Note: the PDK is modified. The flow below ran on IHP SG13G2 with a modified .lib file, in which the cells' delays, pin capacitances and power were randomly rescaled. The results are therefore not those of the original IHP SG13G2. The other PDK files (.lef, .gds, wire RC) are unchanged.

--- config.mk ---
export PLATFORM = ihp-sg13g2
export DESIGN_NAME = alu_writeback
export DESIGN_NICKNAME = d
export VERILOG_FILES = /design/src/rtl/alu_writeback.sv
export SDC_FILE = /design/constraint.sdc
export NUM_CORES = 1
export LEC_CHECK = 0
export BUFFER_PORTS_ARGS = -buffer_cell sg13g2_buf_4
export CORE_MARGIN = 20
export CORE_UTILIZATION = 40
export DETAILED_ROUTE_END_ITERATION = 8
export GPL_TIMING_DRIVEN = 0
export LIB_FILES = /design/modified/sg13g2_stdcell_typ_1p20V_25C.lib
export PLACE_DENSITY = 0.76
export SLEW_MARGIN = 20
export SYNTH_ARGS = -nofsm -noshare
export SYNTH_HDL_FRONTEND = slang
export SYNTH_SLANG_ARGS = --single-unit
--- constraint.sdc ---
create_clock -name clk -period 1.4 [get_ports clk]
set_input_delay 0.07 -clock clk [delete_from_list [all_inputs] [get_ports clk]]
set_output_delay 0.07 -clock clk [all_outputs]
set_load 0.05 [all_outputs]
--- src/rtl/alu_writeback.sv ---
// alu_writeback: result-commit stage behind the ALU.
// Holds the accumulator and the carry/borrow flags fed back to the ALU, and
// commits store ops to the register file (single-cycle strobe) or to bit/word
// memory (req/ack handshake that stalls the sequencer through in_ready).
module alu_writeback #(
    parameter int unsigned WIDTH      = 8,
    parameter int unsigned IWIDTH     = 8,
    parameter int unsigned ADDR_WIDTH = 8
) (
    input  logic                  clk,
    input  logic                  rst,
    input  logic                  in_valid,
    output logic                  in_ready,
    input  logic [IWIDTH-1:0]     op_code,
    input  logic [1:0]            dest_sel,
    input  logic [ADDR_WIDTH-1:0] dest_addr,
    input  logic [WIDTH-1:0]      alu_out,
    input  logic                  alu_c_out,
    input  logic                  alu_b_out,
    input  logic                  alu_flag_valid,
    output logic [WIDTH-1:0]      acc,
    output logic                  carry_flag,
    output logic                  borrow_flag,
    output logic                  rf_we,
    output logic [ADDR_WIDTH-1:0] rf_waddr,
    output logic [WIDTH-1:0]      rf_wdata,
    output logic                  mem_req,
    output logic                  mem_is_bit,
    output logic [ADDR_WIDTH-1:0] mem_addr,
    output logic [WIDTH-1:0]      mem_wdata,
    input  logic                  mem_ack
);

    // Shared opcode encodings (must match the ALU decoder).
    localparam logic [IWIDTH-1:0] OpAdd = IWIDTH'(8'h01);
    localparam logic [IWIDTH-1:0] OpSub = IWIDTH'(8'h02);
    localparam logic [IWIDTH-1:0] OpSt  = IWIDTH'(8'h08);
    localparam logic [IWIDTH-1:0] OpStn = IWIDTH'(8'h09);
    localparam logic [IWIDTH-1:0] OpS   = IWIDTH'(8'h0A);
    localparam logic [IWIDTH-1:0] OpR   = IWIDTH'(8'h0B);

    localparam logic [1:0] DestRf   = 2'b00;
    localparam logic [1:0] DestBit  = 2'b01;
    localparam logic [1:0] DestWord = 2'b10;

    typedef enum logic [0:0] {
        StIdle,
        StMemWait
    } state_t;

    state_t                r_state, w_state_d;
    logic [WIDTH-1:0]      r_acc, w_acc_d;
    logic                  r_carry, w_carry_d;
    logic                  r_borrow, w_borrow_d;
    logic                  r_rf_we, w_rf_we_d;
    logic [ADDR_WIDTH-1:0] r_rf_waddr, w_rf_waddr_d;
    logic [WIDTH-1:0]      r_rf_wdata, w_rf_wdata_d;
    logic                  r_mem_req, w_mem_req_d;
    logic                  r_mem_is_bit, w_mem_is_bit_d;
    logic [ADDR_WIDTH-1:0] r_mem_addr, w_mem_addr_d;
    logic [WIDTH-1:0]      r_mem_wdata, w_mem_wdata_d;

    logic w_accept;
    logic w_is_store;
    logic w_is_cond;
    logic w_do_write;

    // Instruction classification; anything not a store is an accumulator op.
    always_comb begin
        w_accept   = in_valid && (r_state == StIdle);
        w_is_store = (op_code == OpSt) || (op_code == OpStn) ||
                     (op_code == OpS)  || (op_code == OpR);
        w_is_cond  = (op_code == OpS) || (op_code == OpR);
        // S/R only write when the current result bit is set.
        w_do_write = w_is_store && (!w_is_cond || r_acc[0]);
    end

    // Next-state decode for the FSM and all committed registers.
    always_comb begin
        w_state_d       = r_state;
        w_acc_d         = r_acc;
        w_carry_d       = r_carry;
        w_borrow_d      = r_borrow;
        w_rf_we_d       = 1'b0;
        w_rf_waddr_d    = r_rf_waddr;
        w_rf_wdata_d    = r_rf_wdata;
        w_mem_req_d     = r_mem_req;
        w_mem_is_bit_d  = r_mem_is_bit;
        w_mem_addr_d    = r_mem_addr;
        w_mem_wdata_d   = r_mem_wdata;

        unique case (r_state)
            StIdle: begin
                if (w_accept && !w_is_store) begin
                    w_acc_d = alu_out;
                    if (alu_flag_valid && (op_code == OpAdd)) begin
                        w_carry_d = alu_c_out;
                    end
                    if (alu_flag_valid && (op_code == OpSub)) begin
                        w_borrow_d = alu_b_out;
                    end
                end else if (w_accept && w_do_write) begin
                    if (dest_sel == DestRf) begin
                        w_rf_we_d    = 1'b1;
                        w_rf_waddr_d = dest_addr;
                        w_rf_wdata_d = alu_out;
                    end else if ((dest_sel == DestBit) || (dest_sel == DestWord)) begin
                        w_state_d      = StMemWait;
                        w_mem_req_d    = 1'b1;
                        w_mem_addr_d   = dest_addr;
                        w_mem_is_bit_d = (dest_sel == DestBit);
                        if (dest_sel == DestBit) begin
                            w_mem_wdata_d = {{(WIDTH-1){1'b0}}, alu_out[0]};
                        end else begin
                            w_mem_wdata_d = alu_out;
                        end
                    end
                end
            end
            StMemWait: begin
                // Request fields stay frozen until the memory takes the write.
                if (mem_ack && r_mem_req) begin
                    w_mem_req_d = 1'b0;
                    w_state_d   = StIdle;
                end
            end
            default: begin
                w_state_d   = StIdle;
                w_mem_req_d = 1'b0;
            end
        endcase
    end

    // State registers; synchronous reset abandons any in-flight memory write.
    always_ff @(posedge clk) begin
        if (rst) begin
            r_state      <= StIdle;
            r_acc        <= '0;
            r_carry      <= 1'b0;
            r_borrow     <= 1'b0;
            r_rf_we      <= 1'b0;
            r_rf_waddr   <= '0;
            r_rf_wdata   <= '0;
            r_mem_req    <= 1'b0;
            r_mem_is_bit <= 1'b0;
            r_mem_addr   <= '0;
            r_mem_wdata  <= '0;
        end else begin
            r_state      <= w_state_d;
            r_acc        <= w_acc_d;
            r_carry      <= w_carry_d;
            r_borrow     <= w_borrow_d;
            r_rf_we      <= w_rf_we_d;
            r_rf_waddr   <= w_rf_waddr_d;
            r_rf_wdata   <= w_rf_wdata_d;
            r_mem_req    <= w_mem_req_d;
            r_mem_is_bit <= w_mem_is_bit_d;
            r_mem_addr   <= w_mem_addr_d;
            r_mem_wdata  <= w_mem_wdata_d;
        end
    end

    // Output mapping; in_ready is a pure decode of the state.
    always_comb begin
        in_ready    = (r_state == StIdle);
        acc         = r_acc;
        carry_flag  = r_carry;
        borrow_flag = r_borrow;
        rf_we       = r_rf_we;
        rf_waddr    = r_rf_waddr;
        rf_wdata    = r_rf_wdata;
        mem_req     = r_mem_req;
        mem_is_bit  = r_mem_is_bit;
        mem_addr    = r_mem_addr;
        mem_wdata   = r_mem_wdata;
    end

endmodule

--- ihp-sg13g2_excerpts/config.mk ---
# Some lines of ihp-sg13g2/config.mk
# The design's config.mk overrides what is set with ?=.
export DONT_USE_CELLS += \
sg13g2_lgcp_1 \
sg13g2_sighold \
sg13g2_slgcp_1 \
sg13g2_dfrbp_2
export MIN_ROUTING_LAYER    ?= Metal2
export MAX_ROUTING_LAYER    ?= Metal5
--- ihp-sg13g2_excerpts/tech.lef ---
# Some lines of ihp-sg13g2/lef/sg13g2_tech.lef
LAYER Metal2
  TYPE ROUTING ;
  DIRECTION VERTICAL ;
  PITCH 0.48 ;
  WIDTH 0.20 ;
END Metal2
LAYER Metal3
  TYPE ROUTING ;
  DIRECTION HORIZONTAL ;
  PITCH 0.42 ;
  WIDTH 0.20 ;
END Metal3
LAYER Metal4
  TYPE ROUTING ;
  DIRECTION VERTICAL ;
  PITCH 0.48 ;
  WIDTH 0.20 ;
END Metal4
LAYER Metal5
  TYPE ROUTING ;
  DIRECTION HORIZONTAL ;
  PITCH 0.42 ;
  WIDTH 0.20 ;
END Metal5
# Some lines of ihp-sg13g2/lef/sg13g2_stdcell.lef
SITE CoreSite
  CLASS CORE ;
  SIZE 0.48 BY 3.78 ;
END CoreSite
--- ihp-sg13g2_excerpts/setRC.tcl ---
# Some lines of ihp-sg13g2/setRC.tcl
# Resistance in kohm and capacitance in pF, per um of wire. Final timing uses extracted values instead.
set_layer_rc -layer Metal2 -resistance 2.53519E-03 -capacitance 1.69121E-04
set_layer_rc -layer Metal3 -resistance 1.54329E-03 -capacitance 1.82832E-04
set_layer_rc -layer Metal4 -resistance 6.31424E-04 -capacitance 1.66454E-04
set_layer_rc -layer Metal5 -resistance 6.84051E-04 -capacitance 8.57431E-05
set_wire_rc -signal -resistance 2.07259E-03 -capacitance 1.73072E-04
set_wire_rc -clock -resistance 2.48603E-03 -capacitance 1.44812E-04
--- ihp-sg13g2_excerpts/modified/cells.lib ---
/* modified .lib (not the original values) */
/* Excerpt of the modified library that the flow read. It holds, for a selection of cell families,
   the type with the most total area after synthesis (run 1). Some cells of the worst setup path
   after synthesis (run 1) are included. Delay tables are given for some arcs of that path, cut to
   the rows and columns near its slews and loads. Where several tables fit an arc's edges, the
   slowest sets its delay; tables that set no delay on this path are left out. Further tables are
   examples, with their first few index points only. Everything else is left out. */
/* /design/modified/sg13g2_stdcell_typ_1p20V_25C.lib (modified) */
library (sg13g2_stdcell_typ_1p20V_25C) {
  delay_model : table_lookup;
  capacitive_load_unit (1,pf);
  leakage_power_unit : "1pW";
  time_unit : "1ns";
  voltage_unit : "1V";
  input_threshold_pct_fall : 50;
  input_threshold_pct_rise : 50;
  nom_voltage : 1.2;
  output_threshold_pct_fall : 50;
  output_threshold_pct_rise : 50;
  slew_lower_threshold_pct_fall : 20;
  slew_lower_threshold_pct_rise : 20;
  slew_upper_threshold_pct_fall : 80;
  slew_upper_threshold_pct_rise : 80;
  power_lut_template (POWER_7x7ds1) {
    variable_1 : input_transition_time;
    variable_2 : total_output_net_capacitance;
  }
  lu_table_template (TIMING_DELAY_7x7ds1) {
    variable_1 : input_net_transition;
    variable_2 : total_output_net_capacitance;
  }
  power_lut_template (passive_POWER_7x1ds1) {
    variable_1 : input_transition_time;
  }
  cell (sg13g2_a21oi_1) {
    area : 9.072;
    cell_leakage_power : 283.903;
    pin (Y) {
      direction : "output";
      function : "!((A1*A2)+B1)";
      timing () {
        related_pin : "A2";
        timing_sense : negative_unate;
        timing_type : combinational;
        cell_rise (TIMING_DELAY_7x7ds1) {
          index_1 ("0.0186, 0.0966");
          index_2 ("0.001, 0.0234");
          values ( \
            "0.042308, 0.143567", \
            "0.0640059, 0.16912" \
          );
        }
      }
      internal_power () {
        related_pin : "B1";
        rise_power (POWER_7x7ds1) {
          index_1 ("0.0186, 0.0966");
          index_2 ("0.001, 0.0234");
          values ( \
            "0.00222683, 0.00267113", \
            "0.0021678, 0.00242401" \
          );
        }
      }
    }
    pin (A1) {
      direction : "input";
      capacitance : 0.00367698;
    }
    pin (A2) {
      direction : "input";
      capacitance : 0.00372038;
    }
    pin (B1) {
      direction : "input";
      capacitance : 0.00351151;
    }
  }
  cell (sg13g2_and2_1) {
    area : 9.072;
    cell_leakage_power : 337.145;
    pin (X) {
      direction : "output";
      function : "(A*B)";
      timing () {
        related_pin : "A";
        timing_sense : positive_unate;
        timing_type : combinational;
        cell_rise (TIMING_DELAY_7x7ds1) {
          index_1 ("0.0186, 0.0966, 0.174");
          index_2 ("0.001, 0.0234, 0.039");
          values ( \
            "0.0470712, 0.0959082, 0.126937", \
            "0.0699259, 0.119454, 0.150429", \
            "0.0849238, 0.135038, 0.166174" \
          );
        }
      }
    }
    pin (A) {
      direction : "input";
      capacitance : 0.00211032;
    }
    pin (B) {
      direction : "input";
      capacitance : 0.00210498;
    }
  }
  cell (sg13g2_buf_2) {
    area : 9.072;
    cell_leakage_power : 410.292;
    pin (X) {
      direction : "output";
      function : "A";
      timing () {
        related_pin : "A";
        timing_sense : positive_unate;
        timing_type : combinational;
        cell_rise (TIMING_DELAY_7x7ds1) {
          index_1 ("0.0186, 0.0966, 0.174");
          index_2 ("0.001, 0.0468");
          values ( \
            "0.035323, 0.0795073", \
            "0.0589103, 0.103775", \
            "0.0741718, 0.11997" \
          );
        }
      }
    }
    pin (A) {
      direction : "input";
      capacitance : 0.00243591;
    }
  }
  cell (sg13g2_dfrbpq_1) {
    area : 48.9888;
    cell_leakage_power : 704.512;
    pin (Q) {
      direction : "output";
      function : "IQ";
      timing () {
        related_pin : "CLK";
        timing_sense : non_unate;
        timing_type : rising_edge;
        cell_rise (TIMING_DELAY_7x7ds1) {
          index_1 ("0.0186, 0.0966");
          index_2 ("0.039, 0.0648");
          values ( \
            "0.254277, 0.323272", \
            "0.291009, 0.35966" \
          );
        }
      }
    }
    pin (CLK) {
      direction : "input";
      capacitance : 0.00290816;
      internal_power () {
        rise_power (passive_POWER_7x1ds1) {
          index_1 ("0.0186, 0.0966, 0.174");
          values ( \
            "0.0101631, 0.00980766, 0.00983195" \
          );
        }
      }
    }
    pin (D) {
      direction : "input";
      capacitance : 0.0014906;
    }
    pin (RESET_B) {
      direction : "input";
      capacitance : 0.00534099;
    }
    ff (IQ,IQN) {
      clear : "RESET_B'";
      clocked_on : "CLK";
      next_state : "D";
    }
  }
  cell (sg13g2_inv_1) {
    area : 5.4432;
    cell_leakage_power : 110.886;
    pin (Y) {
      direction : "output";
      function : "!(A)";
      timing () {
        related_pin : "A";
        timing_sense : negative_unate;
        timing_type : combinational;
        cell_rise (TIMING_DELAY_7x7ds1) {
          index_1 ("0.0186, 0.0966");
          index_2 ("0.001, 0.0234, 0.039");
          values ( \
            "0.0211816, 0.0874438, 0.131981", \
            "0.0410284, 0.1312, 0.177512" \
          );
        }
      }
    }
    pin (A) {
      direction : "input";
      capacitance : 0.00341227;
    }
  }
  cell (sg13g2_mux2_1) {
    area : 18.144;
    cell_leakage_power : 628.164;
    pin (X) {
      direction : "output";
      function : "(!S*A0)+(S*A1)";
      timing () {
        related_pin : "S";
        timing_sense : negative_unate;
        timing_type : combinational;
        when : "(A0 * !A1)";
        cell_fall (TIMING_DELAY_7x7ds1) {
          index_1 ("0.174, 0.3294");
          index_2 ("0.001, 0.0234");
          values ( \
            "0.154613, 0.207322", \
            "0.179026, 0.23181" \
          );
        }
      }
    }
    pin (A0) {
      direction : "input";
      capacitance : 0.00228005;
    }
    pin (A1) {
      direction : "input";
      capacitance : 0.00236538;
    }
    pin (S) {
      direction : "input";
      capacitance : 0.00414125;
    }
  }
  cell (sg13g2_nand3_1) {
    area : 9.072;
    cell_leakage_power : 125.546;
    pin (Y) {
      direction : "output";
      function : "!(A*B*C)";
      timing () {
        related_pin : "A";
        timing_sense : negative_unate;
        timing_type : combinational;
        cell_rise (TIMING_DELAY_7x7ds1) {
          index_1 ("0.0186, 0.0966, 0.174");
          index_2 ("0.001, 0.0234, 0.039");
          values ( \
            "0.0184454, 0.0643588, 0.0954907", \
            "0.0354918, 0.095305, 0.127438", \
            "0.0439506, 0.119897, 0.155732" \
          );
        }
      }
    }
    pin (A) {
      direction : "input";
      capacitance : 0.00331174;
    }
    pin (B) {
      direction : "input";
      capacitance : 0.00346091;
    }
    pin (C) {
      direction : "input";
      capacitance : 0.00342605;
    }
  }
  cell (sg13g2_nor2b_1) {
    area : 9.072;
    cell_leakage_power : 231.859;
    pin (Y) {
      direction : "output";
      function : "!(A+!B_N)";
      timing () {
        related_pin : "A";
        timing_sense : negative_unate;
        timing_type : combinational;
        cell_fall (TIMING_DELAY_7x7ds1) {
          index_1 ("0.174, 0.3294, 0.6408");
          index_2 ("0.001, 0.0234, 0.039");
          values ( \
            "0.0386817, 0.109447, 0.140703", \
            "0.0488191, 0.14594, 0.186225", \
            "0.0619256, 0.199341, 0.254226" \
          );
        }
      }
    }
    pin (A) {
      direction : "input";
      capacitance : 0.00309889;
    }
    pin (B_N) {
      direction : "input";
      capacitance : 0.00240189;
    }
  }
  cell (sg13g2_nor4_2) {
    area : 21.7728;
    pin (Y) {
      direction : "output";
      function : "!(A+B+C+D)";
      timing () {
        related_pin : "D";
        timing_sense : negative_unate;
        timing_type : combinational;
        cell_rise (TIMING_DELAY_7x7ds1) {
          index_1 ("0.0186, 0.0966");
          index_2 ("0.001, 0.0468");
          values ( \
            "0.0442088, 0.241339", \
            "0.0614414, 0.259527" \
          );
        }
      }
    }
    pin (A) {
      direction : "input";
      capacitance : 0.00610441;
    }
    pin (B) {
      direction : "input";
      capacitance : 0.00606019;
    }
    pin (C) {
      direction : "input";
      capacitance : 0.00601238;
    }
    pin (D) {
      direction : "input";
      capacitance : 0.00586601;
    }
  }
  cell (sg13g2_o21ai_1) {
    area : 9.072;
    cell_leakage_power : 186.161;
    pin (Y) {
      direction : "output";
      function : "!((A1+A2)*B1)";
      timing () {
        related_pin : "A1";
        timing_sense : negative_unate;
        timing_type : combinational;
        cell_rise (TIMING_DELAY_7x7ds1) {
          index_1 ("0.0186, 0.0966");
          index_2 ("0.001, 0.0234, 0.039");
          values ( \
            "0.0695152, 0.232572, 0.344223", \
            "0.0991622, 0.266273, 0.378219" \
          );
        }
      }
      internal_power () {
        related_pin : "B1";
        rise_power (POWER_7x7ds1) {
          index_1 ("0.0186, 0.0966");
          index_2 ("0.001, 0.0234, 0.039");
          values ( \
            "0.00182971, 0.00238457, 0.00237633", \
            "0.00166401, 0.00212956, 0.00217166" \
          );
        }
      }
    }
    pin (A1) {
      direction : "input";
      capacitance : 0.00364127;
    }
    pin (A2) {
      direction : "input";
      capacitance : 0.00360785;
    }
    pin (B1) {
      direction : "input";
      capacitance : 0.0034664;
    }
  }
  cell (sg13g2_or4_1) {
    area : 14.5152;
    cell_leakage_power : 187.405;
    pin (X) {
      direction : "output";
      function : "(A+B+C+D)";
      timing () {
        related_pin : "A";
        timing_sense : positive_unate;
        timing_type : combinational;
        cell_rise (TIMING_DELAY_7x7ds1) {
          index_1 ("0.0186, 0.0966, 0.174");
          index_2 ("0.001, 0.0234, 0.039");
          values ( \
            "0.044583, 0.0905461, 0.119708", \
            "0.0730158, 0.118878, 0.14805", \
            "0.0926633, 0.139341, 0.168406" \
          );
        }
      }
    }
    pin (A) {
      direction : "input";
      capacitance : 0.00235494;
    }
    pin (B) {
      direction : "input";
      capacitance : 0.00227241;
    }
    pin (C) {
      direction : "input";
      capacitance : 0.00224259;
    }
    pin (D) {
      direction : "input";
      capacitance : 0.00216788;
    }
  }
  cell (sg13g2_tiehi) {
    area : 7.2576;
    cell_leakage_power : 158.52;
    pin (L_HI) {
      direction : "output";
      function : "1";
    }
  }
  cell (sg13g2_xnor2_1) {
    area : 14.5152;
    cell_leakage_power : 296.046;
    pin (Y) {
      direction : "output";
      function : "!(A^B)";
      timing () {
        related_pin : "A";
        timing_sense : non_unate;
        timing_type : combinational;
        cell_rise (TIMING_DELAY_7x7ds1) {
          index_1 ("0.0186, 0.0966");
          index_2 ("0.001, 0.0234");
          values ( \
            "0.041341, 0.141675", \
            "0.0622727, 0.166123" \
          );
        }
      }
    }
    pin (A) {
      direction : "input";
      capacitance : 0.00652128;
    }
    pin (B) {
      direction : "input";
      capacitance : 0.00590244;
    }
  }
}
Results with the modified .lib:
[Cells and area after synthesis (run 1), for the excerpt's cell types]
Instances and area
  dfrbpq_1: number 46, area of all instances 2253.5 um^2
  a21oi_1: number 39, area of all instances 353.8 um^2
  o21ai_1: number 29, area of all instances 263.1 um^2
  nand3_1: number 26, area of all instances 235.9 um^2
  mux2_1: number 8, area of all instances 145.2 um^2
  nor2b_1: number 10, area of all instances 90.7 um^2
  and2_1: number 7, area of all instances 63.5 um^2
  buf_2: number 7, area of all instances 63.5 um^2
  or4_1: number 3, area of all instances 43.5 um^2
  inv_1: number 6, area of all instances 32.7 um^2
  nor4_2: number 1, area of all instances 21.8 um^2
  xnor2_1: number 1, area of all instances 14.5 um^2
  tiehi: number 1, area of all instances 7.3 um^2
  other types (11): number 43, area of all instances 393.7 um^2
  all cells: number 227, area of all instances 3982.6 um^2

[Slew, load and delay along the worst setup path after synthesis (run 1)]
No wires, ideal clock.
Start of the path
  path type: reg2reg
  clock arrival at the launching flip-flop: 0.0000 ns
Arc by arc
  dfrbpq_1: pins CLK -> Q, transitions rise -> rise, input slew 0.0000 ns, fanout 3, output load 0.0565 pF, arc delay 0.2925 ns
  nor2b_1: pins A -> Y, transitions rise -> fall, input slew 0.2265 ns, fanout 3, output load 0.0110 pF, arc delay 0.0775 ns
  nor4_2: pins D -> Y, transitions fall -> rise, input slew 0.0560 ns, fanout 8, output load 0.0382 pF, arc delay 0.2130 ns
  mux2_1: pins S -> X, transitions rise -> fall, input slew 0.2671 ns, fanout 1, output load 0.0037 pF, arc delay 0.1755 ns
  a21oi_1: pins A2 -> Y, transitions fall -> rise, input slew 0.0300 ns, fanout 1, output load 0.0015 pF, arc delay 0.0477 ns
End of the path
  data arrival time: 0.8062 ns
  required time: 1.2835 ns
  setup slack: 0.4773 ns

Results with the modified .lib:
==> results of run 1 <==
==> sequential cells by signal (all words and copies together), names as in the netlist <==
signal / cells
mem_addr: 8
carry_flag: 1
mem_wdata: 8
rf_wdata: 8
borrow_flag: 1
mem_is_bit: 1
r_state: 1
mem_req: 1
rf_waddr: 8
rf_we: 1
acc: 8
==> kinds of logic after synthesis <==
logic type / share of synthesized area
compound gates: 0.161
other cells: 0.00182
xor+xnor: 0.00729
buf+inv: 0.0506
simple gates: 0.177
mux: 0.0364
flops: 0.566
==> synth_stat cells <==
cell | number | share of area
nor4_2 | 1 | 0.0055
nand3_1 | 26 | 0.059
nor2b_1 | 10 | 0.023
mux2_1 | 8 | 0.036
nor4_1 | 2 | 0.0055
dfrbpq_1 | 46 | 0.57
nor3_1 | 2 | 0.0046
or2_1 | 1 | 0.0023
nor2_2 | 1 | 0.0027
inv_1 | 6 | 0.0082
tiehi | 1 | 0.0018
or4_1 | 3 | 0.011
nand2_1 | 18 | 0.033
buf_2 | 7 | 0.016
xor2_1 | 1 | 0.0036
buf_1 | 8 | 0.015
buf_8 | 2 | 0.012
nand2b_1 | 4 | 0.0091
a21oi_1 | 39 | 0.089
and2_1 | 7 | 0.016
nand4_1 | 2 | 0.0055
a21o_1 | 2 | 0.0064
o21ai_1 | 29 | 0.066
xnor2_1 | 1 | 0.0036
==> metrics by stage <==
| step | utilization | area [sq um] | hold slack (ns) | power [W] | setup slack [ns] |
|---|---|---|---|---|---|
| after floorplan | - | 4310 | 0.156 | 0.00177 | 0.477 |
| after global placement | 0.576 | 5410 | 0.202 | 0.00187 | 0.374 |
| after detailed placement | 0.587 | 5510 | 0.205 | 0.00188 | 0.262 |
| after CTS | 0.602 | 5660 | 0.0588 | 0.00243 | 0.221 |
| after global routing | 0.602 | 5660 | 0.0496 | 0.00249 | 0.134 |
| final | 0.602 | 5660 | 0.0636 | 0.00242 | 0.222 |
==> area by class of cell <==
cell class	instances	area, sq um
Multi-Input combinational cell	157	1520
Clock inverter	2	10.9
Sequential cell	46	2250
Tie cell	46	334
Timing Repair Buffer	90	1200
Inverter	6	32.7
Buffer	17	169
Fill cell	514	3730
Clock buffer	9	131
==> path summary, 6_finish.rpt <==
path | startpoint | endpoint | cells after the start
setup / recovery | r_state$_SDFF_PP0_ | rf_wdata[6]$_SDFFE_PP0P_ | 6
hold / removal | alu_c_out | carry_flag$_SDFFE_PP0P_ | 3
setup reg to reg | r_state$_SDFF_PP0_ | rf_wdata[6]$_SDFFE_PP0P_ | 6
hold reg to reg | acc[5]$_SDFFE_PP0P_ | acc[5]$_SDFFE_PP0P_ | 2
==> power groups by stage <==
| stage | clock network (W) | registers (W) | logic, W |
|---|---|---|---|
| 2_1_floorplan | 0 | 0.00169 | 0.0000780 |
| 3_3_place_gp | 0 | 0.00167 | 0.000195 |
| 3_5_place_dp | 0 | 0.00167 | 0.000205 |
| 4_1_cts | 0.000566 | 0.00166 | 0.000206 |
| 5_1_grt | 0.000608 | 0.00166 | 0.000225 |
| 6_report | 0.000555 | 0.00166 | 0.000208 |
==> worst min-delay path, cell delays in order <==
cell     delay [ns]
buf_4          0.04
nand4_1        0.02
a21oi_1        0.03
==> routing by layer <==
layer / wire (um) / GRT usage
Metal2: 5110 / 0.175
Metal3: 4210 / 0.106
Metal5: 0 / 0
Metal4: 188 / 0
==> key figures, run 1 <==
Worst setup path
  – Crit end category: flip-flop
  – Crit path arrival time: 1.19 ns
  – CP max-delay cell: nor4_2
  – Flop-to-flop setup slack: 0.22 ns
  – Crit path max-delay family: simple AND/OR/NAND/NOR gates
  – Worst path max stage delay: about 0.33 ns
  – Critical Path RT: about 1.4 ns
  – Critical path class: flip-flop to flip-flop
  – Crit path launch type: flip-flop
  – Crit-path cells: nand2b_1 > nor4_2 > buf_8 > buf_1 > nand3_1 > a21oi_1
  – Crit path buffers/inverters: 2
  – Worst-path maximum fanout: 8

Drt
  – Drt total wl: 9.50 mm
  – Routed len/inst: 25.5 um
  – Antenna Violating Nets Remaining: 0
  – 1st-iter DRT viols: 122
  – Drt via density: 5.42
  – Drt pass-1 iters: 4
  – # DRC: 0
  – DR vias: 2021

Clock tree
  – Max clock buf depth: 2
  – CTS tree: built
  – Worst skew pair latency: 0.13 ns
  – Clk sink count: 46
  – Post-CTS setup buffer count: 0
  – Num CTS Buffers: 9
  – Reg clk slew, reported paths: roughly 0.030 ns
  – Post-CTS Hold Fix Bufs: 0
  – Root Buffer: buf_4
  – PostCTS Resize Cnt: 0
  – CTS H-tree lvls: 3

STA
  – Final Hold Viols: 0
  – Period utilization: 0.842
  – Slew HR: 0.855
  – Fin Setup TNS: 0 ns
  – Setup violators final: 0
  – Max Slew Vio Count: 0
  – Fmax: 849 MHz
  – Least-Margin Pin Slew: 0.364 ns
  – Clk_skew: roughly 0.0023 ns
  – Unrepaired setup endpoints after global routing: no
  – Max-fanout violation count: 0
  – Min Tclk post-route: roughly 1.2 ns

Floorplan
  – Die Y: 140 um
  – Well tap count: 0
  – Core Region: roughly 0.0094 sq mm
  – Starting Density: 0.424
  – # rows: 25
  – I/O pins: ~80
  – Die Wd: 140 um
  – Die area: 0.0195 sq mm

Placed design
  – Final Wtd Congestion: between 0.5 and 0.6
  – HPWL after DPL: ~7.8 mm
  – Post-placement cell count: between 300 and 400
  – Port buffer count: 76

Power and ir drop
  – Flop pwr share: 0.685
  – Power density over cell area: 428 mW/mm^2
  – Worst VDD drop: between 4000 and 5000 uV
  – Lkg Pwr: 670 nW
  – Switching Share: 0.175
  – Switch Pwr: 0.000423 W
  – P_int: 0.00200 W
  – Combinational power share: 0.086
  – Clk network pwr share: 0.229

Logic synthesis
  – Netlist Area Pre-Place: approximately 0.0040 sq mm
  – Warnings from Yosys: 1
  – Synth Instances: 227
  – #FFs+latches synth: 46
  – Register area share after synthesis: 0.566
  – Unique masters post-synth: 24
  – Syn avg cell area: 17.5 sq um

Global route
  – Antenna violations before repair: 0
  – Remaining Overflow, GRT: 0
  – Total Routing Usage GR: 0.0682
  – Vias in the first global route: 2170
  – First-pass GRT wire length: 14.5 mm
  – Largest net degree at the start of global routing: 9

Layout
  – Final std cells w/o fill: around 370
  – Share of cells above drive strength 1: 0.257
  – Most common cell after layout, fill and taps aside: buf_4
  – Synth-to-layout area growth: 42.0%
  – Most frequent cells in the layout: buf_4 (85), dfrbpq_1 (46), tiehi (46)
  – Nets: just over 400
  – Diode count: 0

Run status
  – Status: finished clean

Run
  – Max cap viols: 0

Hold path
  – Worst hold path type: input pin to flip-flop
(Power assumes the default switching activity.)
==> run 2: changes to the inputs <==
==> constraint.sdc (replaced) <==
create_clock -name clk -period 1.1 [get_ports clk]
set_input_delay 0.055 -clock clk [delete_from_list [all_inputs] [get_ports clk]]
set_output_delay 0.055 -clock clk [all_outputs]
set_load 0.05 [all_outputs]
Results with the modified .lib:
==> key figures, run 2 (synthesis results as in run 1) <==
Run status
  – Status: finished clean (unchanged)

Layout
  – Diode count: 0 (unchanged)
  – Multi-input logic area: 0.00152 sq mm (unchanged)
  – Synth-to-layout area growth: 42.4% (was 42.0%)
  – Nets: 408 (was 406)
  – Most frequent cells in the layout: buf_4 (85), dfrbpq_1 (46), tiehi (46) (unchanged)
  – Final core utilization: 0.604 (was 0.602)
  – Reg area: 0.00225 sq mm (unchanged)
  – Fin area: 0.00567 sq mm (was 0.00566 sq mm)
  – Most common cell after layout, fill and taps aside: buf_4 (unchanged)
  – Share of cells above drive strength 1: 0.259 (was 0.257)
  – Fillers: 513 (was 514)

Hold path
  – Min-Delay Endpoint: carry_flag$_SDFFE_PP0P_ (unchanged)
  – Hold Crit Depth: 3 (unchanged)
  – Worst hold path type: input pin to flip-flop (unchanged)
  – Hold_sp: alu_c_out (unchanged)

Global route
  – Vias in the first global route: 2178 (was 2170)
  – Largest net degree at the start of global routing: 9 (unchanged)
  – Remaining Overflow, GRT: 0 (unchanged)
  – Total Routing Usage GR: 0.0683 (was 0.0682)
  – Antenna violations before repair: 0 (unchanged)
  – First-pass GRT wire length: 14.5 mm (about the same)

Power and ir drop
  – Lkg Pwr: 668 nW (was 670 nW)
  – Clk network pwr share: 0.229 (about the same)
  – Flop pwr share: 0.685 (about the same)
  – Power density over cell area: 543 mW/mm^2 (was 428 mW/mm^2)
  – Switch Pwr: 0.000538 W (was 0.000423 W)
  – Switching Share: 0.175 (about the same)
  – Worst VDD drop: 5420 uV (was 4260 uV)
  – P_int: 0.00254 W (was 0.00200 W)
  – Combinational power share: 0.086 (about the same)

Worst setup path
  – Worst path max stage delay: 0.18 ns (was 0.33 ns)
  – Critical path class: flip-flop to flip-flop (unchanged)
  – Critical Path RT: 1.12 ns (was 1.41 ns)
  – CP max-delay cell: dfrbpq_1 (was nor4_2)
  – R2R depth: 7 (was 6)
  – Crit end category: flip-flop (unchanged)
  – Crit path arrival time: 1.04 ns (was 1.19 ns)
  – Crit path launch type: flip-flop (unchanged)
  – Crit-path cells: nand2b_1 > or4_1 > buf_2 > buf_2 > buf_1 > o21ai_1 > a21oi_1 (was nand2b_1 > nor4_2 > buf_8 > buf_1 > nand3_1 > a21oi_1)
  – Worst-path maximum fanout: 8 (unchanged)
  – Reg2reg start: r_state$_SDFF_PP0_ (unchanged)
  – Flop-to-flop setup slack: 0.08 ns (was 0.22 ns)
  – R2r endpoint: mem_addr[6]$_SDFFE_PP0P_ (was rf_wdata[6]$_SDFFE_PP0P_)
  – Most used cell, CP: buf_2

Clock tree
  – Root Buffer: buf_4 (unchanged)
  – Clk sink count: 46 (unchanged)
  – Worst skew pair latency: 0.13 ns (about the same)
  – Num CTS Buffers: 9 (unchanged)
  – Reg clk slew, reported paths: 0.03 ns (about the same)
  – Max clock buf depth: 2 (unchanged)
  – Post-CTS Hold Fix Bufs: 0 (unchanged)
  – CTS H-tree lvls: 3 (unchanged)
  – CTS tree: built (unchanged)

STA
  – Min Tclk post-route: 1.02 ns (was 1.18 ns)
  – Clk_skew: 0.00274 ns (was 0.00231 ns)
  – Slew HR: 0.897 (was 0.855)
  – Period utilization: 0.923 (was 0.842)
  – Unrepaired setup endpoints after global routing: no (unchanged)
  – Setup violators final: 0 (unchanged)
  – Least-Margin Pin Slew: 0.257 ns (was 0.364 ns)
  – Fmax: 985 MHz (was 849 MHz)
  – Max-fanout violation count: 0 (unchanged)
  – Max Slew Vio Count: 0 (unchanged)
  – Final Hold Viols: 0 (unchanged)

Drt
  – Drt total wl: 9.52 mm (was 9.50 mm)
  – Drt via density: 5.36 (was 5.42)
  – Drt pass-1 iters: 4 (unchanged)
  – Antenna Violating Nets Remaining: 0 (unchanged)
  – DR vias: 2011 (was 2021)
  – 1st-iter DRT viols: 116 (was 122)
  – Routed len/inst: 25.4 um (was 25.5 um)
  – # DRC: 0 (unchanged)

Floorplan
  – Die Wd: 140 um (unchanged)
  – Starting Density: 0.424 (unchanged)
  – Die area: 0.0195 sq mm (unchanged)
  – # rows: 25 (unchanged)
  – Die Y: 140 um (unchanged)
  – I/O pins: 79 (unchanged)
  – Well tap count: 0 (unchanged)
  – Core Region: 0.00939 sq mm (unchanged)

Placed design
  – Final Wtd Congestion: 0.540 (unchanged)
  – Port buffer count: 76 (unchanged)
  – Dpl cell area: 0.00551 sq mm (unchanged)
  – HPWL after DPL: 7.80 mm (unchanged)

Run
  – Max cap viols: 0 (unchanged)
## run 2: metrics by stage
stage	cells	hold slack, ns	setup TNS, ns	power (W)	worst slack, ns
floorplan	272	0.141	0	0.00225	0.177
global route	375	0.0346	0	0.00317	0.0126
finish	375	0.0492	0	0.00308	0.0846
detailed placement	362	0.190	-0.300	0.00239	-0.0376
global placement	348	0.187	0	0.00238	0.0741
CTS	375	0.0438	0	0.00309	0.0704
## run 2: final cells by class
cell class | count | area share
clock inverter | 2 | 0.00192
clock buffer | 9 | 0.0230
inverter | 6 | 0.00576
timing repair buffer | 92 | 0.215
tie | 46 | 0.0589
multi-input combinational | 157 | 0.268
sequential | 46 | 0.397
buffer | 17 | 0.0298
## run 2: worst max-delay path by stage
stage                              startpoint                       end  cells after the start
after floorplan           acc[0]$_SDFFE_PP0P_   mem_is_bit$_SDFFE_PP0P_                      4
after detailed placement   r_state$_SDFF_PP0_  rf_wdata[6]$_SDFFE_PP0P_                      6
after global routing       r_state$_SDFF_PP0_  mem_addr[6]$_SDFFE_PP0P_                      7
after CTS                  r_state$_SDFF_PP0_  mem_addr[7]$_SDFFE_PP0P_                      7
after global placement     r_state$_SDFF_PP0_  rf_wdata[7]$_SDFFE_PP0P_                      5
final                      r_state$_SDFF_PP0_  mem_addr[6]$_SDFFE_PP0P_                      7
## run 2: critical path: cells and delay by family (launching register included)
kind | cells | cell delay, ns
AO/OA/AOI/OAI | 2 | 0.19
flip-flops | 1 | 0.18
AND/OR/NAND/NOR | 2 | 0.29
buffers and inverters | 3 | 0.23
## run 2: metal layers
metal   wire [um]  vias to the layer above  track usage
Metal5          0                        -            0
Metal4        125                        0            0
Metal3       4220                       27        0.107
Metal2       5170                      902        0.175
Metal1          -                     1082            -
## run 2: power by group through the flow
| stage | Combinational, W | Sequential [W] | Clock (W) |
|---|---|---|---|
| finish | 0.000264 | 0.00211 | 0.000705 |
| floorplan | 0.0000993 | 0.00215 | 0 |
| global placement | 0.000249 | 0.00213 | 0 |
| detailed placement | 0.000261 | 0.00213 | 0 |
| global route | 0.000287 | 0.00211 | 0.000773 |
| CTS | 0.000262 | 0.00211 | 0.000721 |
## run 2: repair_timing
action                     in CTS  in global routing
setup buffers                   2                  0
gates resized for setup         0                  0
hold endpoints to repair        0                  0
setup endpoints to repair      16                  0
==> run 3: changes to the inputs <==
--- a/config.mk
+++ b/config.mk
@@ -8,10 +8,11 @@
 export BUFFER_PORTS_ARGS = -buffer_cell sg13g2_buf_4
 export CORE_MARGIN = 20
 export CORE_UTILIZATION = 40
+export CTS_CLUSTER_SIZE = 4
 export DETAILED_ROUTE_END_ITERATION = 8
 export GPL_TIMING_DRIVEN = 0
 export LIB_FILES = /design/modified/sg13g2_stdcell_typ_1p20V_25C.lib
-export PLACE_DENSITY = 0.76
+export PLACE_DENSITY = 0.78
 export SLEW_MARGIN = 20
 export SYNTH_ARGS = -nofsm -noshare
 export SYNTH_HDL_FRONTEND = slang
==> constraint.sdc (replaced) <==
create_clock -name clk -period 0.85 [get_ports clk]
set_input_delay 0.0425 -clock clk [delete_from_list [all_inputs] [get_ports clk]]
set_output_delay 0.0425 -clock clk [all_outputs]
set_load 0.05 [all_outputs]
Results with the modified .lib:
==> key figures, run 3 (synthesis results as in run 1) <==
Layout
  – Synth-to-layout area growth: 49.4% (was 42.4%)
  – Most frequent cells in the layout: buf_4 (88), tiehi (46), dfrbpq_1 (44) (was buf_4 (85), dfrbpq_1 (46), tiehi (46))
  – Most common cell after layout, fill and taps aside: buf_4 (unchanged)
  – Fin area: 0.00595 sq mm (was 0.00567 sq mm)
  – Nets: 414 (was 408)
  – Diode count: 0 (unchanged)
  – Share of cells above drive strength 1: 0.285 (was 0.259)

Floorplan
  – Die Y: 140 um (unchanged)
  – Die Wd: 140 um (unchanged)
  – Core Region: 0.00939 sq mm (unchanged)
  – I/O pins: 79 (unchanged)
  – Starting Density: 0.424 (unchanged)
  – Die area: 0.0195 sq mm (unchanged)
  – # rows: 25 (unchanged)
  – Well tap count: 0 (unchanged)

Hold path
  – Min-Delay Endpoint: mem_addr[3]$_SDFFE_PP0P_ (was carry_flag$_SDFFE_PP0P_)
  – Worst hold path type: input pin to flip-flop (unchanged)
  – Hold Crit Depth: 3 (unchanged)
  – Hold_sp: dest_addr[3] (was alu_c_out)

Drt
  – 1st-iter DRT viols: 121 (was 116)
  – Routed len/inst: 26.1 um (was 25.4 um)
  – # DRC: 0 (unchanged)
  – Drt via density: 5.45 (was 5.36)
  – Antenna Violating Nets Remaining: 0 (unchanged)
  – DR WL Metal4: 365 um (was 125 um)
  – Drt pass-1 iters: 4 (unchanged)
  – DRT Metal2 WL: 5.30 mm (was 5.17 mm)
  – DR vias: 2105 (was 2011)
  – WL Metal3: 4.40 mm (was 4.22 mm)
  – Drt total wl: 10.1 mm (was 9.52 mm)
  – Uppermost layer routed: Metal4 (unchanged)

Worst setup path
  – R2R depth: 7 (unchanged)
  – CP max-delay cell: dfrbpq_2 (was dfrbpq_1)
  – Critical Path RT: 0.87 ns (was 1.12 ns)
  – Worst path max stage delay: 0.18 ns (about the same)
  – Crit end category: flip-flop (unchanged)
  – Reg2reg start: r_state$_SDFF_PP0_ (unchanged)
  – Crit-path cells: nand2b_2 > or4_1 > buf_8 > buf_4 > buf_16 > o21ai_1 > a21oi_1 (was nand2b_1 > or4_1 > buf_2 > buf_2 > buf_1 > o21ai_1 > a21oi_1)
  – Crit path buffers/inverters: 3 (unchanged)
  – Crit path max-delay family: simple AND/OR/NAND/NOR gates (unchanged)
  – R2r endpoint: mem_addr[5]$_SDFFE_PP0P_ (was mem_addr[6]$_SDFFE_PP0P_)
  – Critical path origin: r_state$_SDFF_PP0_ (unchanged)
  – Crit path launch type: flip-flop (unchanged)
  – Worst-path maximum fanout: 8 (unchanged)
  – Crit path arrival time: 0.86 ns (was 1.04 ns)
  – Critical path class: flip-flop to flip-flop (unchanged)
  – Flop-to-flop setup slack: 0.006 ns (was 0.08 ns)

STA
  – Max Slew Vio Count: 0 (unchanged)
  – Final Hold Viols: 0 (unchanged)
  – Clk_skew: 0.00349 ns (was 0.00274 ns)
  – Unrepaired setup endpoints after global routing: yes (was no)
  – Setup violators final: 0 (unchanged)
  – Least-Margin Pin Slew: 0.282 ns (was 0.257 ns)
  – Min Tclk post-route: 0.844 ns (was 1.02 ns)
  – Period utilization: 0.993 (was 0.923)
  – Max-fanout violation count: 0 (unchanged)
  – Slew HR: 0.887 (was 0.897)
  – Fmax: 1180 MHz (was 985 MHz)

Power and ir drop
  – Lkg Pwr: 630 nW (was 668 nW)
  – Overall Power: 0.00410 W (was 0.00308 W)
  – Power density over cell area: 689 mW/mm^2 (was 543 mW/mm^2)
  – Worst VDD drop: 14400 uV (was 5420 uV)

Clock tree
  – Reg clk slew, reported paths: 0.03 ns (about the same)
  – Post-CTS Hold Fix Bufs: 0 (unchanged)
  – Worst skew pair latency: 0.14 ns (was 0.13 ns)
  – Root Buffer: buf_4 (unchanged)
  – CTS tree: built (unchanged)
  – Clk sink count: 46 (unchanged)
  – CTS H-tree lvls: 3 (unchanged)
  – Num CTS Buffers: 9 (unchanged)
  – Max clock buf depth: 2 (unchanged)

Placed design
  – Final Wtd Congestion: 0.545 (was 0.540)
  – Dpl cell area: 0.00552 sq mm (was 0.00551 sq mm)
  – Port buffer count: 76 (unchanged)
  – HPWL after DPL: 8.08 mm (was 7.80 mm)

Global route
  – First-pass GRT wire length: 15.0 mm (was 14.5 mm)
  – Antenna violations before repair: 0 (unchanged)
  – Total Routing Usage GR: 0.0699 (was 0.0683)
  – Largest net degree at the start of global routing: 9 (unchanged)
  – Vias in the first global route: 2211 (was 2178)
  – Remaining Overflow, GRT: 0 (unchanged)

Run
  – Max cap viols: 0 (unchanged)

Run status
  – Status: finished clean (unchanged)
==> run 3: through the flow <==
stage	hold WS [ns]	std cells	worst slack [ns]	utilization	setup TNS, ns
finish	0.0371	386	0.00587	0.634	0
global route	0.0302	386	-0.0337	0.634	-0.257
CTS	0.0287	383	-0.00408	0.618	-0.00408
detailed placement	0.174	362	-0.316	0.588	-6.46
global placement	0.174	348	-0.161	0.577	-3.43
floorplan	0.129	272	-0.0138	-	-0.0138
==> run 3: worst reg2reg max path: stages (launching register included) <==
cell	delay (ns)
dfrbpq_2	0.18
nand2b_2	0.09
or4_1	0.12
buf_8	0.05
buf_4	0.05
buf_16	0.05
o21ai_1	0.11
a21oi_1	0.07
==> run 3: how the worst max path moves through the flow <==
stage	cells after the start	end
2_1_floorplan	4	mem_is_bit$_SDFFE_PP0P_
3_5_place_dp	6	rf_wdata[6]$_SDFFE_PP0P_
6_report	7	mem_addr[5]$_SDFFE_PP0P_
4_1_cts	7	rf_waddr[4]$_SDFFE_PP0P_
5_1_grt	7	rf_wdata[5]$_SDFFE_PP0P_
3_3_place_gp	5	rf_wdata[7]$_SDFFE_PP0P_
==> run 3: area by class of cell <==
| class | instances | area (sq um) |
|---|---|---|
| Fill cell | 493 | 3440 |
| Sequential cell | 46 | 2260 |
| Multi-Input combinational cell | 157 | 1540 |
| Timing Repair Buffer | 98 | 1420 |
| Tie cell | 46 | 334 |
| Buffer | 17 | 189 |
| Clock buffer | 14 | 167 |
| Inverter | 6 | 32.7 |
| Clock inverter | 2 | 10.9 |
==> run 3: metal layers <==
metal,GRT usage,up-vias
Metal5,0,-
Metal1,-,1101
Metal4,0,0
Metal3,0.111,44
Metal2,0.177,960
==> run 3: report_power, final <==
| part | internal, W | switching (W) | total [W] |
|---|---|---|---|
| Clock | 0.000498 | 0.000510 | 0.00101 |
| Sequential | 0.00272 | 0.00000889 | 0.00273 |
| Combinational | 0.000149 | 0.000210 | 0.000359 |
| Total | 0.00337 | 0.000728 | 0.00410 |
==> run 3: repair_timing <==
action,CTS,global route
resized for setup,16,13
pin swaps,8,18
endpoints found under the setup margin,36,31
setup buffers,5,3
